**src/rtl/psg_bus_arb_rr.sv**
```systemverilog
// N-channel PSG wave-table bus arbiter: round-robin or fixed priority, per-owner lock, grant-valid.
// Optional ack watchdog compiled in with `define PSG_ARB_WATCHDOG_EN.
module psg_bus_arb_rr #(
  parameter int NCH     = 8,
  parameter int RR      = 1,
  parameter int TIMEOUT = 255,
  localparam int SELW   = (NCH > 1) ? $clog2(NCH) : 1
) (
  input  logic            clk,
  input  logic            rst,
  input  logic            ce,
  input  logic            ack,
  input  logic [NCH-1:0]  req,
  input  logic [NCH-1:0]  lock,
  output logic [NCH-1:0]  sel,
  output logic [SELW-1:0] seln,
  output logic            gnt_vld,
  output logic            timeout
);

  typedef enum logic {IDLE, OWNED} state_t;

  state_t          state_q, state_d;
  logic [NCH-1:0]  sel_q, sel_d;
  logic [SELW-1:0] seln_q, seln_d;
  logic [SELW-1:0] ptr_q, ptr_d;
  logic            timeout_q, timeout_d;
  logic            wd_fire;
  logic [SELW:0]   pick_all, pick_excl;
  logic            do_load;
  logic [SELW-1:0] load_w;

  // Returns {found, index}; round-robin scans from the slot after p, fixed scans from 0.
  function automatic logic [SELW:0] pick(input logic [NCH-1:0] r, input logic [SELW-1:0] p);
    logic            found;
    logic [SELW-1:0] w;
    logic [SELW-1:0] jw;
    int              j;
    found = 1'b0;
    w     = '0;
    for (int k = 1; k <= NCH; k++) begin
      if (RR != 0) j = (int'(p) + k) % NCH;
      else         j = k - 1;
      jw = j[SELW-1:0];
      if (!found && r[jw]) begin
        found = 1'b1;
        w     = jw;
      end
    end
    return {found, w};
  endfunction

`ifdef PSG_ARB_WATCHDOG_EN
  localparam int CW = ($clog2(TIMEOUT + 1) > 0) ? $clog2(TIMEOUT + 1) : 1;
  logic [CW-1:0] wd_q, wd_d;

  assign wd_fire = ce && (state_q == OWNED) && !ack && (wd_q == CW'(TIMEOUT - 1));

  always_comb begin
    wd_d = wd_q;
    if (state_q != OWNED)        wd_d = '0;
    else if (ce && (ack || wd_fire)) wd_d = '0;
    else if (ce)                 wd_d = wd_q + 1'b1;
  end

  always_ff @(posedge clk) begin
    if (rst) wd_q <= '0;
    else     wd_q <= wd_d;
  end
`else
  assign wd_fire = 1'b0;
`endif

  always_comb begin
    pick_all  = pick(req, ptr_q);
    pick_excl = pick(req & ~sel_q, ptr_q);
    state_d   = state_q;
    timeout_d = wd_fire;
    do_load   = 1'b0;
    load_w    = '0;
    if (ce) begin
      unique case (state_q)
        IDLE: begin
          if (pick_all[SELW]) begin
            do_load = 1'b1;
            load_w  = pick_all[SELW-1:0];
          end
        end
        OWNED: begin
          if (ack) begin
            if (!(lock[seln_q] && req[seln_q])) begin
              if (pick_all[SELW]) begin
                do_load = 1'b1;
                load_w  = pick_all[SELW-1:0];
              end else begin
                state_d = IDLE;
              end
            end
          end else if (wd_fire) begin
            // Watchdog: lock is ignored and the stalled owner cannot win again.
            if (pick_excl[SELW]) begin
              do_load = 1'b1;
              load_w  = pick_excl[SELW-1:0];
            end else begin
              state_d = IDLE;
            end
          end
        end
        default: state_d = IDLE;
      endcase
    end
    sel_d  = sel_q;
    seln_d = seln_q;
    ptr_d  = ptr_q;
    if (do_load) begin
      state_d = OWNED;
      sel_d   = NCH'(1) << load_w;
      seln_d  = load_w;
      ptr_d   = load_w;
    end
  end

  always_ff @(posedge clk) begin
    if (rst) begin
      state_q   <= IDLE;
      sel_q     <= '0;
      seln_q    <= '0;
      ptr_q     <= SELW'(NCH - 1);
      timeout_q <= 1'b0;
    end else begin
      state_q   <= state_d;
      sel_q     <= sel_d;
      seln_q    <= seln_d;
      ptr_q     <= ptr_d;
      timeout_q <= timeout_d;
    end
  end

  assign sel     = sel_q;
  assign seln    = seln_q;
  assign gnt_vld = (state_q == OWNED);
  assign timeout = timeout_q;

endmodule

```
**config.mk**
```make
export PLATFORM = asap7
export DESIGN_NAME = psg_bus_arb_rr
export DESIGN_NICKNAME = d
export VERILOG_FILES = /design/src/rtl/psg_bus_arb_rr.sv
export SDC_FILE = /design/constraint.sdc
export NUM_CORES = 1
export LEC_CHECK = 0
export BUFFER_PORTS_ARGS = -buffer_cell BUFx2_ASAP7_75t_R
export CAP_MARGIN = 25
export CORE_UTILIZATION = 44
export CORNER = BC
export CTS_BUF_LIST = BUFx4_ASAP7_75t_R
export DETAILED_ROUTE_END_ITERATION = 16
export PLACE_DENSITY = 0.66
export SYNTH_ARGS = -nofsm -noshare
export SYNTH_HDL_FRONTEND = slang
export SYNTH_SLANG_ARGS = --single-unit
```
**constraint.sdc**
```tcl
# times in ps, capacitances in fF
create_clock -name clk -period 554 [get_ports clk]
set_clock_uncertainty 5 [all_clocks]
set_input_delay 27.7 -clock clk [delete_from_list [all_inputs] [get_ports clk]]
set_output_delay 27.7 -clock clk [all_outputs]
set_load 1 [all_outputs]
```
# [Word level (Yosys, flattened, before mapping)]
# Index checks and enable logic that the tools add are counted.
[word_totals] latchBits=0 input_bits=20 wordCells=90 rom_bits=0 mem_bits_rw=0 mem_count=0 ff_bits=15 out_inout_bits=13
[classes] n_reduce_logical=16 n_lt_le_gt_ge=9 multipliers=0 muxes=51 add_sub_neg=8 n_eq_ne=0 shift=1 n_bitwise=1 n_div=0
[ops] cell="3-bit by 4-bit less-than comparator with 1-bit output, second input constant" n=9
[ops] cell="3-bit 2-to-1 mux" n=12
[ops] cell="1-bit binary-select mux with 3-bit select" n=10
[ops] cell="1-bit 2-to-1 mux" n=27
[ops] cell="3-bit adder, second input constant" n=4
[ops] cell="1-bit logical AND" n=8
[ops] cell="1-bit by 3-bit left shift with 8-bit output, first input constant" n=1
[ops] cell="1-bit logical NOT" n=7
[ops] cell="3-bit by 1-bit adder with 3-bit output, second input constant" n=2
[ops] cell="3-bit by 2-bit adder with 3-bit output, second input constant" n=2
[ops] cell="3-bit case mux with 2 select lines" n=1
[ops] cell="1-bit case mux with 2 select lines" n=1
[ops] cell="2-bit nonzero test" n=1
[ops] cell="1-bit NOT" n=1

# [Logic depth before layout (Yosys ltp)]
# Gate-level depths: netlist of the first run.
[depth] depth_word=31 mapped_depth=12 ltp_nobuf=9

# [Worst setup path before layout of the first run]
# No wires, ideal clock.
[synth_path] path_type="reg-to-reg" start="reg ptr_q[1]" end="reg sel_q[5], in the netlist sel[5]" required_ps=533.7 setup_time_ps=15.3 arrival_ps=269.8 path_stages_with_launch=12 synth_period_minus_slack_ps=290.1 setup_slack_ps=263.9 path_cell_list="DFFHQNx1 > BUFx6f > BUFx12f > AND2x4 > AO21x2 > AO22x2 > OR4x1 > OR5x1 > OR3x1 > AND2x4 > OR5x1 > NAND2x1"
[synth_via] elab_chain_len=31
[synth_lines] item="start, declared" line_no="26" source="logic [SELW-1:0] ptr_q, ptr_d;"
[synth_lines] item="start signal, assigned" line_no="128" source="ptr_q <= SELW'(NCH - 1);"
[synth_lines] item="start signal, assigned" line_no="134" source="ptr_q <= ptr_d;"
[synth_lines] item="3-bit by 1-bit adder with 3-bit output"
[synth_lines] item="1-bit binary-select mux with 3-bit select" line_no="45" source="if (!found && r[jw]) begin"
[synth_lines] item="1-bit 2-to-1 mux (implied by the code)" line_no="45"
[synth_lines] item="1-bit 2-to-1 mux" line_no="45"
[synth_lines] item="1-bit logical NOT" line_no="45"
[synth_lines] item="1-bit logical AND" line_no="45"
[synth_lines] item="1-bit 2-to-1 mux" line_no="45"
[synth_lines] item="1-bit logical NOT" line_no="45"
[synth_lines] item="[... 15 more ...]"
[synth_lines] item="1-bit logical AND" line_no="45"
[synth_lines] item="3-bit 2-to-1 mux / 1-bit 2-to-1 mux (equally long branches)" line_no="45"
[synth_lines] item="3-bit 2-to-1 mux" line_no="84, 92"
[synth_lines] item="3-bit 2-to-1 mux" line_no="91" source="if (!(lock[seln_q] && req[seln_q])) begin"
[synth_lines] item="3-bit 2-to-1 mux" line_no="90" source="if (ack) begin"
[synth_lines] item="3-bit case mux with 2 select lines" line_no="82" source="unique case (state_q)"
[synth_lines] item="3-bit 2-to-1 mux" line_no="81" source="if (ce) begin"
[synth_lines] item="1-bit by 3-bit left shift with 8-bit output" line_no="117" source="sel_d = NCH'(1) << load_w;"
[synth_lines] item="end signal, assigned" line_no="132" source="sel_q <= sel_d;"
[synth_lines] item="end, declared" line_no="24" source="logic [NCH-1:0] sel_q, sel_d;"
# Several ways; a longest one is shown, not always the timed one. The select of a mux whose other input is x is not followed.
# A chain may end at the register's enable or synchronous reset.

# [Final worst setup path of the first run]
[layout_path] start="reg ptr_q[1]" end="reg sel_q[2], in the netlist sel[2]"
# The elaborated chain is that of the path after synthesis.

==> metrics.log, run 1 <==
[metrics] largest stage delay on the critical path: about 100 ps
[metrics] result of the run: complete, no violations
[metrics] VDD IR max: 2.938 mV
[metrics] number of buffers created by CTS: 3
[metrics] fraction of layout cells with a size suffix above 1: between 40% and 50%
[metrics] class of the most critical setup path: reg2reg
[metrics] CTS clk-pin slew, worst paths: between 10 and 15 ps
[metrics] count of antenna diodes in the layout: 0
[metrics] die height: approximately 9.6 um
[metrics] non-filler cells, final: 301
[metrics] number of setup violations in the final report: 0
[metrics] P per Cell Area: around 20000 mW/mm^2
[metrics] chip width: 9.634 um
[metrics] summed instance area of the synthesized netlist: 25.65 um^2
[metrics] worst min path class: in2reg
[metrics] Remaining Overflow, GRT: 0
[metrics] maximum fanout along the worst path: 25
[metrics] distinct cell type count of the synthesized netlist: 42
[metrics] FP Rows: 27
[metrics] clock latency of the later-clocked register in the worst-skew pair: between 30 and 40 ps
[metrics] nets in the synthesized netlist: around 240
[metrics] final count of pins violating max slew: 0
[metrics] setup repair after global routing missed its margin: no
[metrics] final hold violation count: 0
[metrics] first-pass iteration count of the detailed router: 4
[metrics] post-cts repair resize count: 0
[metrics] M4 Usage GRT: 2.945%
[metrics] overall track demand over capacity in global routing: 7.143%
[metrics] vias in the first global route: between 1500 and 2000
[metrics] buffering stage count on the worst path with inverters included: 1
[metrics] Slew @ Worst Pin: approximately 170 ps
[metrics] cell count of the worst hold path: 3
[metrics] CTS tree: built
[metrics] Main synth FF type: DFFHQNx1_ASAP7_75t_R
[metrics] Fin Setup TNS: 0 ps
[metrics] critical-path cell with the highest stage delay: DFFHQNx1_ASAP7_75t_R
[metrics] total vias in the final route: approximately 2200
[metrics] final period utilization: 65.85%
[metrics] Avg Synthesized Cell Area: 0.1145 um^2
[metrics] area share of the largest cell type after synthesis: between 15 and 20%
[metrics] Levels on crit path: 8
[metrics] CP Capture Type: register
[metrics] maximum number of buffers from clock root to sink: 2
[metrics] M3 usage: between 10% and 20%
[metrics] first-pass GRT wire length: ~870 um
[metrics] average wire per cell in the routed design: 1.734 um
[metrics] biggest area contributors in the synthesized netlist: DFFHQNx1_ASAP7_75t_R (17%), AND2x2_ASAP7_75t_R (8.2%), OA211x2_ASAP7_75t_R (6.4%)
[metrics] total power: ~560 uW
[metrics] cell type contributing the most total cell area after synthesis: DFFHQNx1_ASAP7_75t_R
[metrics] core region area: 55.11 um^2
[metrics] Leak: approximately 18 nW
[metrics] RD Place Congestion: 0.5502
[metrics] routing layer with the top usage in global route: M2
[metrics] drt first-iter violations: 40
[metrics] signal arrival time at the worst endpoint: 390 ps
[metrics] area added between synthesis and finish: 10.18%
[metrics] die area: between 90 and 100 um^2
[metrics] H-tree levels: 1
[metrics] Maximum Capacitance Violations: 0
[metrics] global-route track usage on M2: ~17%
[metrics] Post-Synthesis Cells: about 220
[metrics] final period demand of the worst path: 364.8 ps
[metrics] yosys synthesis warning count: 1
[metrics] Critical Path, Cell by Cell: INVx3, AO21x1, AOI221x1, AND4x1, AND3x1, AO221x1, AND2x2, AO32x1
[metrics] # clock sinks: 15
[metrics] maximum frequency from static timing analysis: between 2 and 3 GHz
[metrics] largest net degree at the start of global routing: 26
[metrics] Top Family by Delay on Critical Path: compound AO/OA/AOI/OAI gates
[metrics] initial standard-cell utilization of the core: between 40 and 50%
[metrics] Worst slew margin: 48.27%
[metrics] Async SR Flop Fraction: 0%
[metrics] placed cells: between 200 and 300
[metrics] I/O pins: 33
[metrics] Critical Path Start Type: register
[metrics] root buffer selected by CTS: BUFx4_ASAP7_75t_R
[metrics] number of DRC violations after detailed routing: 0
[metrics] average vias per placed instance: just over 7
[metrics] total of buffers placed on input and output ports: 31
[metrics] portion of the post-synthesis area used by sequential elements: about 17%
[metrics] wirelength, routed: 522 um
[metrics] fin nets: 268
[metrics] antenna violation net count after detailed routing: 0
[metrics] detailed placer's ending HPWL: 421.9 um
[metrics] count of state elements after synthesis: 15
[metrics] cell depth of the worst flop-to-flop path: 8
[metrics] required time of the critical path: between 500 and 600 ps
worst register-to-register path: stages, from the launching register on:
cell and delay (ps):
DFFHQNx1_ASAP7_75t_R 104, INVx3_ASAP7_75t_R 36, AO21x1_ASAP7_75t_R 37, AOI221x1_ASAP7_75t_R 24, AND4x1_ASAP7_75t_R 31, AND3x1_ASAP7_75t_R 27
AO221x1_ASAP7_75t_R 49, AND2x2_ASAP7_75t_R 26, AO32x1_ASAP7_75t_R 19
cells in the final DEF, fill, tap and decap left out, types with 4 or more instances in the layout:
cell,instances
NAND2x1_ASAP7_75t_R,18
NOR2x1_ASAP7_75t_R,5
INVx1_ASAP7_75t_R,23
AO32x1_ASAP7_75t_R,8
AOI21x1_ASAP7_75t_R,4
AO221x1_ASAP7_75t_R,6
AND2x2_ASAP7_75t_R,24
AOI211x1_ASAP7_75t_R,5
AND4x1_ASAP7_75t_R,8
OAI21x1_ASAP7_75t_R,4
OR4x1_ASAP7_75t_R,4
OR3x1_ASAP7_75t_R,7
DFFHQNx1_ASAP7_75t_R,15
OA21x2_ASAP7_75t_R,7
AND3x1_ASAP7_75t_R,18
BUFx2_ASAP7_75t_R,32
AO21x1_ASAP7_75t_R,10
OA211x2_ASAP7_75t_R,14
kinds of logic after synthesis:
group	Yosys count	share of synthesized area, %
compound gates	71	34.45
xor+xnor	3	1.876
buf+inv	38	10.92
flops	15	17.06
other cells	1	0.1706
simple gates	96	35.53
routing by layer:
layer  share of wire [%]  up-vias  routed length, um
M2                    40     1189                207
M7                     0        -                  0
M6                     0        0                  0
M1                     -      868                  -
M4                   9.8       16                 51
M3                    48      115                252
M5                   2.1        0                 11
Yosys cell counts, drive strengths merged, types with 2 or more instances:
library cell	n
OR2	3
AOI211	5
OA21	7
AND4	8
AO32	8
OR3	8
BUF	13
AND2	27
AO22	3
AOI22	3
XNOR2	2
OR5	2
AOI221	2
NAND2	19
AOI21	4
AO221	7
INV	25
AO21	12
OR4	4
NOR2	5
AND3	18
OA211	14
DFFHQN	15
OAI21	4
through the flow:
stage	hold WS [ps]	setup WS [ps]	utilization (%)	area (um^2)
final	8.488	189.2	51.27	28.26
after global routing	9.329	173.1	51.27	28.26
after CTS	8.843	190.4	51.27	28.26
after detailed placement	38.40	186.5	50.48	27.82
after global placement	38.07	188.6	50.48	27.82
after floorplan	35.63	263.9	-	25.65
final timing paths:
path | to | slack, ps | from
max reg2reg | sel[2] | 189 | ptr_q[1]
min | sel[1] | 8 | rst
min reg2reg | sel[6] | 39 | sel[6]
max | sel[2] | 189 | ptr_q[1]
state kept, by name, summed over array words and instances (netlist names):
register	count
seln	3
gnt_vld	1
sel	8
ptr_q	3
where the power goes:
| group | total (mW) | switching, mW | internal (mW) |
|---|---|---|---|
| sequential | 0.0978 | 0.0309 | 0.0669 |
| clock | 0.0275 | 0.0140 | 0.0136 |
| combinational | 0.432 | 0.220 | 0.212 |
final cells by class:
type / count / area, um^2
Fill cell: 312 / 26.86
Multi-Input combinational cell: 170 / 18.43
Sequential cell: 15 / 4.374
Timing Repair Buffer: 32 / 2.333
Tap cell: 54 / 1.575
Inverter: 25 / 1.137
Clock buffer: 3 / 0.3062
Clock inverter: 1 / 0.05832
Tie cell: 1 / 0.04374
timing repair:
item                      in CTS  in global routing
hold buffers                   1                  0
setup buffers                  0                  0
hold endpoints to repair       3                  0
Note: power is estimated with default switching activity, not from simulation.
==> run 2, diff against run 1 <==
clock period = 350 ps   (was 554 ps; I/O delays follow)
==> metrics.log, run 2 (synthesis results as in run 1) <==
[metrics] root buffer selected by CTS: BUFx4_ASAP7_75t_R
[metrics] maximum frequency from static timing analysis: about 3.3 GHz
[metrics] antenna violation net count after detailed routing: 0
[metrics] CP Capture Type: register
[metrics] post-CTS setup buffer count: 0
[metrics] buffering stage count on the worst path with inverters included: 2
[metrics] initial standard-cell utilization of the core: 46.53%
[metrics] Worst slew margin: 78.75%
[metrics] final hold violation count: 0
[metrics] CTS clk-pin slew, worst paths: ~15 ps
[metrics] fraction of layout cells with a size suffix above 1: 42.35%
[metrics] average wire per cell in the routed design: around 1.8 um
[metrics] design area: 28.97 um^2
[metrics] overall track demand over capacity in global routing: 7.444%
[metrics] # fillers: 306
[metrics] Maximum Capacitance Violations: 0
[metrics] instance area after placement: ~28 um^2
[metrics] chip width: 9.634 um
[metrics] largest net degree at the start of global routing: 26
[metrics] Critical Path, Cell by Cell: BUFx6f, INVx3, AO21x1, AO22x2, OR4x1, OR5x1, OR3x1, AND2x4, OR5x1, NAND2x1
[metrics] critical-path cell with the highest stage delay: DFFHQNx1_ASAP7_75t_R
[metrics] final period demand of the worst path: 307.6 ps
[metrics] wirelength, routed: about 540 um
[metrics] footprint of the multi-input gates: around 18 um^2
[metrics] commonest non-fill, non-tap cells in the layout: BUFx2_ASAP7_75t_R (35), AND2x2_ASAP7_75t_R (24), INVx1_ASAP7_75t_R (23)
[metrics] final count of pins violating max slew: 0
[metrics] maximum fanout along the worst path: 25
[metrics] Leak: 18.51 nW
[metrics] flip-flop count of the largest register, all copies and words added: 8
[metrics] class of the most critical setup path: reg2reg
[metrics] first-pass GRT wire length: between 800 and 900 um
[metrics] clock latency of the later-clocked register in the worst-skew pair: around 38 ps
[metrics] Remaining Overflow, GRT: 0
[metrics] largest stage delay on the critical path: between 30 and 40 ps
[metrics] FP Rows: 27
[metrics] total of buffers placed on input and output ports: 31
[metrics] first-pass iteration count of the detailed router: 3
[metrics] Top Family by Delay on Critical Path: simple AND/OR/NAND/NOR gates
[metrics] pre-CTS setup slack: about 40 ps
[metrics] cell mode on critical path: OR5x1_ASAP7_75t_R
[metrics] area added between synthesis and finish: 12.96%
[metrics] fin nets: about 280
[metrics] required time of the critical path: ~380 ps
[metrics] detailed placer's ending HPWL: 439.2 um
[metrics] die height: between 9 and 10 um
[metrics] Slew @ Worst Pin: between 60 and 70 ps
[metrics] total vias in the final route: approximately 2200
[metrics] maximum number of buffers from clock root to sink: 2
[metrics] VDD IR max: approximately 5.2 mV
[metrics] number of DRC violations after detailed routing: 0
[metrics] average vias per placed instance: slightly above 7
[metrics] setup repair after global routing missed its margin: no
[metrics] Fin Setup TNS: 0 ps
[metrics] # clock sinks: 15
[metrics] flip-flop and latch area: 4.374 um^2
[metrics] H-tree levels: 1
[metrics] drt first-iter violations: 40
[metrics] CTS tree: built
[metrics] P per Cell Area: approximately 30000 mW/mm^2
[metrics] core region area: approximately 55 um^2
[metrics] final period utilization: approximately 88%
[metrics] Critical Path Start Type: register
[metrics] number of buffers created by CTS: 3
[metrics] vias in the first global route: roughly 2000
[metrics] number of setup violations in the final report: 0
[metrics] most common library cell in the layout ignoring fill and taps: BUFx2_ASAP7_75t_R
[metrics] Worst Setup Slack, final: approximately 42 ps
[metrics] signal arrival time at the worst endpoint: between 300 and 400 ps
[metrics] die area: between 90 and 100 um^2
[metrics] worst min path class: in2reg
[metrics] count of antenna diodes in the layout: 0
[metrics] RD Place Congestion: between 0.5 and 0.6
[metrics] fraction of the core area covered by cells at the end of the flow: a little over half
[metrics] result of the run: complete, no violations
[metrics] I/O pins: 33
run 2: cell count changes in the layout (fill, tap and decap cells not counted):
cell and delta:
BUFx3_ASAP7_75t_R +4, BUFx2_ASAP7_75t_R +3, BUFx6f_ASAP7_75t_R +1
run 2: final cells by class:
type                            instances  area share [%]
Tie cell                                1          0.1510
Timing Repair Buffer                   40           10.52
Multi-Input combinational cell        170           63.61
Inverter                               25           3.926
Tap cell                               54           5.435
Clock inverter                          1          0.2013
Sequential cell                        15           15.10
Clock buffer                            3           1.057
run 2: worst paths after layout:
kind            start  endpoint  slack (ps)  cells past startpoint
max          ptr_q[1]    sel[5]          42                     10
min               rst   seln[2]          10                      4
max reg2reg  ptr_q[1]    sel[5]          42                     10
min reg2reg    sel[5]    sel[5]          39                      2
run 2: through the flow:
step | std cells | power, mW | hold WS, ps
2_1_floorplan | 224 | 0.7913 | 25.43
3_3_place_gp | 301 | 0.8510 | 28.34
3_5_place_dp | 301 | 0.8490 | 27.90
4_1_cts | 309 | 0.8925 | 9.627
5_1_grt | 309 | 0.9297 | 9.394
6_report | 309 | 0.8955 | 10.00
run 2: where the power goes:
group          internal, mW  switching [mW]  total (mW)
Clock                0.0215          0.0225      0.0439
Combinational         0.345           0.388       0.733
Sequential            0.106          0.0126       0.118
run 2: repair_timing:
action / 4_1_cts / 5_1_grt
hold buffers: 4 / 0
resized for setup: 0 / 0
hold endpoints to repair: 4 / 0
run 2: worst reg2reg max path: stages (launching register included):
cell and delay, ps:
DFFHQNx1_ASAP7_75t_R 40, BUFx6f_ASAP7_75t_R 23, INVx3_ASAP7_75t_R 22, AO21x1_ASAP7_75t_R 33, AO22x2_ASAP7_75t_R 25, OR4x1_ASAP7_75t_R 29
OR5x1_ASAP7_75t_R 37, OR3x1_ASAP7_75t_R 27, AND2x4_ASAP7_75t_R 18, OR5x1_ASAP7_75t_R 32, NAND2x1_ASAP7_75t_R 11
run 2: metal layers:
metal  routed length [um]  vias up  track usage (%)
M1                      -      884                -
M2                    209     1164            16.40
M3                    260      120            15.05
M4                     55       18            3.172
M5                     16        0            1.372
M6                      0        0                0
M7                      0        -                0
==> run 3, diff against run 2 <==
CORE_ASPECT_RATIO = 1.2   (was default)
GPL_TIMING_DRIVEN = 0   (was default)
==> metrics.log, run 3 (synthesis results as in run 1) <==
[metrics] final count of pins violating max slew: 0
[metrics] total M3 wirelength after detailed routing: about 280 um
[metrics] Maximum Capacitance Violations: 0
[metrics] FP Rows: 30
[metrics] count of antenna diodes in the layout: 0
[metrics] VDD IR max: between 5 and 6 mV
[metrics] required time of the critical path: 375 ps
[metrics] CP Capture Type: register
[metrics] drt first-iter violations: 19
[metrics] Remaining Overflow, GRT: 0
[metrics] final period demand of the worst path: ~300 ps
[metrics] endpoint of the worst register-to-register path: sel[5]
[metrics] result of the run: complete, no violations
[metrics] net switching share of the total power: between 40 and 50%
[metrics] area added between synthesis and finish: 18.08%
[metrics] # fillers: about 310
[metrics] average vias per placed instance: ~6.9
[metrics] average wire per cell in the routed design: 1.755 um
[metrics] post-CTS setup buffer count: 0
[metrics] footprint of the multi-input gates: 18.43 um^2
[metrics] launch point of the worst reg-to-reg path: ptr_q[1]
[metrics] total power: approximately 930 uW
[metrics] Critical Path Start Type: register
[metrics] maximum number of buffers from clock root to sink: 2
[metrics] instance area after placement: a little under 30 um^2
[metrics] Worst Setup SP: ptr_q[1]
[metrics] post-cts repair resize count: 0
[metrics] antenna violation net count after detailed routing: 0
[metrics] Comb pwr share: just over 80%
[metrics] first-pass iteration count of the detailed router: 2
[metrics] largest net degree at the start of global routing: 11
[metrics] CTS tree: built
[metrics] H-tree levels: 1
[metrics] worst setup path end: sel[5]
[metrics] cell depth of the worst flop-to-flop path: 11
[metrics] RD Place Congestion: 0.5259
[metrics] Leak: between 15 and 20 nW
[metrics] final period utilization: a little under nine tenths
[metrics] Net Sw Power: 428.1 uW
[metrics] vias in the first global route: 2054
[metrics] # clock sinks: 15
[metrics] core region area: roughly 56 um^2
[metrics] overall track demand over capacity in global routing: between 7 and 8%
[metrics] internal cell power: between 500 and 600 uW
[metrics] signal arrival time at the worst endpoint: 326 ps
[metrics] I/O pins: 33
[metrics] Slew @ Worst Pin: around 48 ps
[metrics] Worst slew margin: between 80% and 90%
[metrics] clock share of power: under 10%
[metrics] detailed placer's ending HPWL: between 400 and 500 um
[metrics] fraction of layout cells with a size suffix above 1: between 40% and 50%
[metrics] number of DRC violations after detailed routing: 0
[metrics] root buffer selected by CTS: BUFx4_ASAP7_75t_R
[metrics] first-pass GRT wire length: 925 um
[metrics] number of buffers created by CTS: 3
[metrics] chip width: roughly 9 um
[metrics] flip-flop count of the largest register, all copies and words added: 8
[metrics] power share of the sequential group: between 10 and 15%
[metrics] final hold violation count: 0
[metrics] Fin Setup TNS: 0 ps
[metrics] flop-to-flop setup slack: between 40 and 50 ps
[metrics] initial standard-cell utilization of the core: between 40% and 50%
[metrics] total of buffers placed on input and output ports: 30
[metrics] maximum fanout along the worst path: 10
[metrics] CTS clk-pin slew, worst paths: approximately 14 ps
[metrics] most common library cell in the layout ignoring fill and taps: BUFx2_ASAP7_75t_R
[metrics] number of setup violations in the final report: 0
[metrics] die area: between 90 and 100 um^2
[metrics] flip-flop and latch area: about 4.4 um^2
[metrics] worst min path class: in2reg
[metrics] commonest non-fill, non-tap cells in the layout: BUFx2_ASAP7_75t_R (38), AND2x2_ASAP7_75t_R (24), INVx1_ASAP7_75t_R (23)
[metrics] fin nets: 283
[metrics] P per Cell Area: 30650 mW/mm^2
[metrics] class of the most critical setup path: reg2reg
[metrics] Routed M2 length: ~220 um
[metrics] die height: slightly above 10 um
[metrics] design area: just over 30 um^2
[metrics] total vias in the final route: ~2200
[metrics] clock latency of the later-clocked register in the worst-skew pair: between 30 and 40 ps
[metrics] setup repair after global routing missed its margin: no
[metrics] wirelength, routed: about 570 um
[metrics] maximum frequency from static timing analysis: ~3.3 GHz
[metrics] sum of M4 wire segment lengths after detailed routing: 53 um
## run 3: stage by stage
stage / setup slack [ps] / hold WS [ps] / cells / utilization (%)
finish: 49.28 / 9.630 / 322 / 54.09
global route: 43.49 / 10.62 / 322 / 54.09
CTS: 50.69 / 9.230 / 322 / 54.09
detailed placement: 48.19 / 28.52 / 314 / 52.84
global placement: 47.17 / 28.54 / 314 / 52.84
floorplan: 59.91 / 25.43 / 224 / -
## run 3: how the worst min path moves through the flow
| stage | startpoint | end | slack [ps] | cells after the start |
|---|---|---|---|---|
| 2_1_floorplan | rst | gnt_vld | 25 | 2 |
| 4_1_cts | rst | seln[2] | 9 | 4 |
| 6_report | rst | seln[2] | 10 | 4 |
| 3_5_place_dp | rst | sel[1] | 29 | 2 |
| 3_3_place_gp | rst | sel[1] | 29 | 2 |
| 5_1_grt | rst | seln[2] | 11 | 4 |
## run 3: final cells by class
type	instances	share of cell area (%)
Tie cell	1	0.1444
Multi-Input combinational cell	170	60.86
Clock buffer	4	1.348
Sequential cell	15	14.44
Timing Repair Buffer	34	8.185
Inverter	25	3.755
Tap cell	60	5.778
Buffer	13	5.489
## run 3: metal layers
layer / GRT usage [%] / part of all wire [%]
M7: 0 / 0
M3: 15.45 / 49
M4: 2.629 / 9.4
M2: 16.84 / 38
M5: 2.035 / 2.8
M6: 0 / 0
## run 3: power by group through the flow
| stage | clock (mW) | sequential (mW) | combinational (mW) |
|---|---|---|---|
| 5_1_grt | 0.0512 | 0.118 | 0.795 |
| 3_3_place_gp | 0 | 0.119 | 0.760 |
| 2_1_floorplan | 0 | 0.118 | 0.673 |
| 3_5_place_dp | 0 | 0.119 | 0.760 |
| 4_1_cts | 0.0491 | 0.117 | 0.764 |
| 6_report | 0.0485 | 0.117 | 0.763 |
## run 3: what timing repair did
action                     in CTS  in global routing
hold endpoints to repair        4                  0
hold buffers                    4                  0
setup endpoints to repair       0                  0
## run 3: worst max-delay path, stage by stage, from the launching register on
cell and delay (ps):
DFFHQNx1_ASAP7_75t_R 38, BUFx6f_ASAP7_75t_R 19, BUFx12f_ASAP7_75t_R 16, AND2x4_ASAP7_75t_R 14
AO21x2_ASAP7_75t_R 23, AO22x2_ASAP7_75t_R 22, OR4x1_ASAP7_75t_R 29, OR5x1_ASAP7_75t_R 37
OR3x1_ASAP7_75t_R 27, AND2x4_ASAP7_75t_R 18, OR5x1_ASAP7_75t_R 32, NAND2x1_ASAP7_75t_R 10
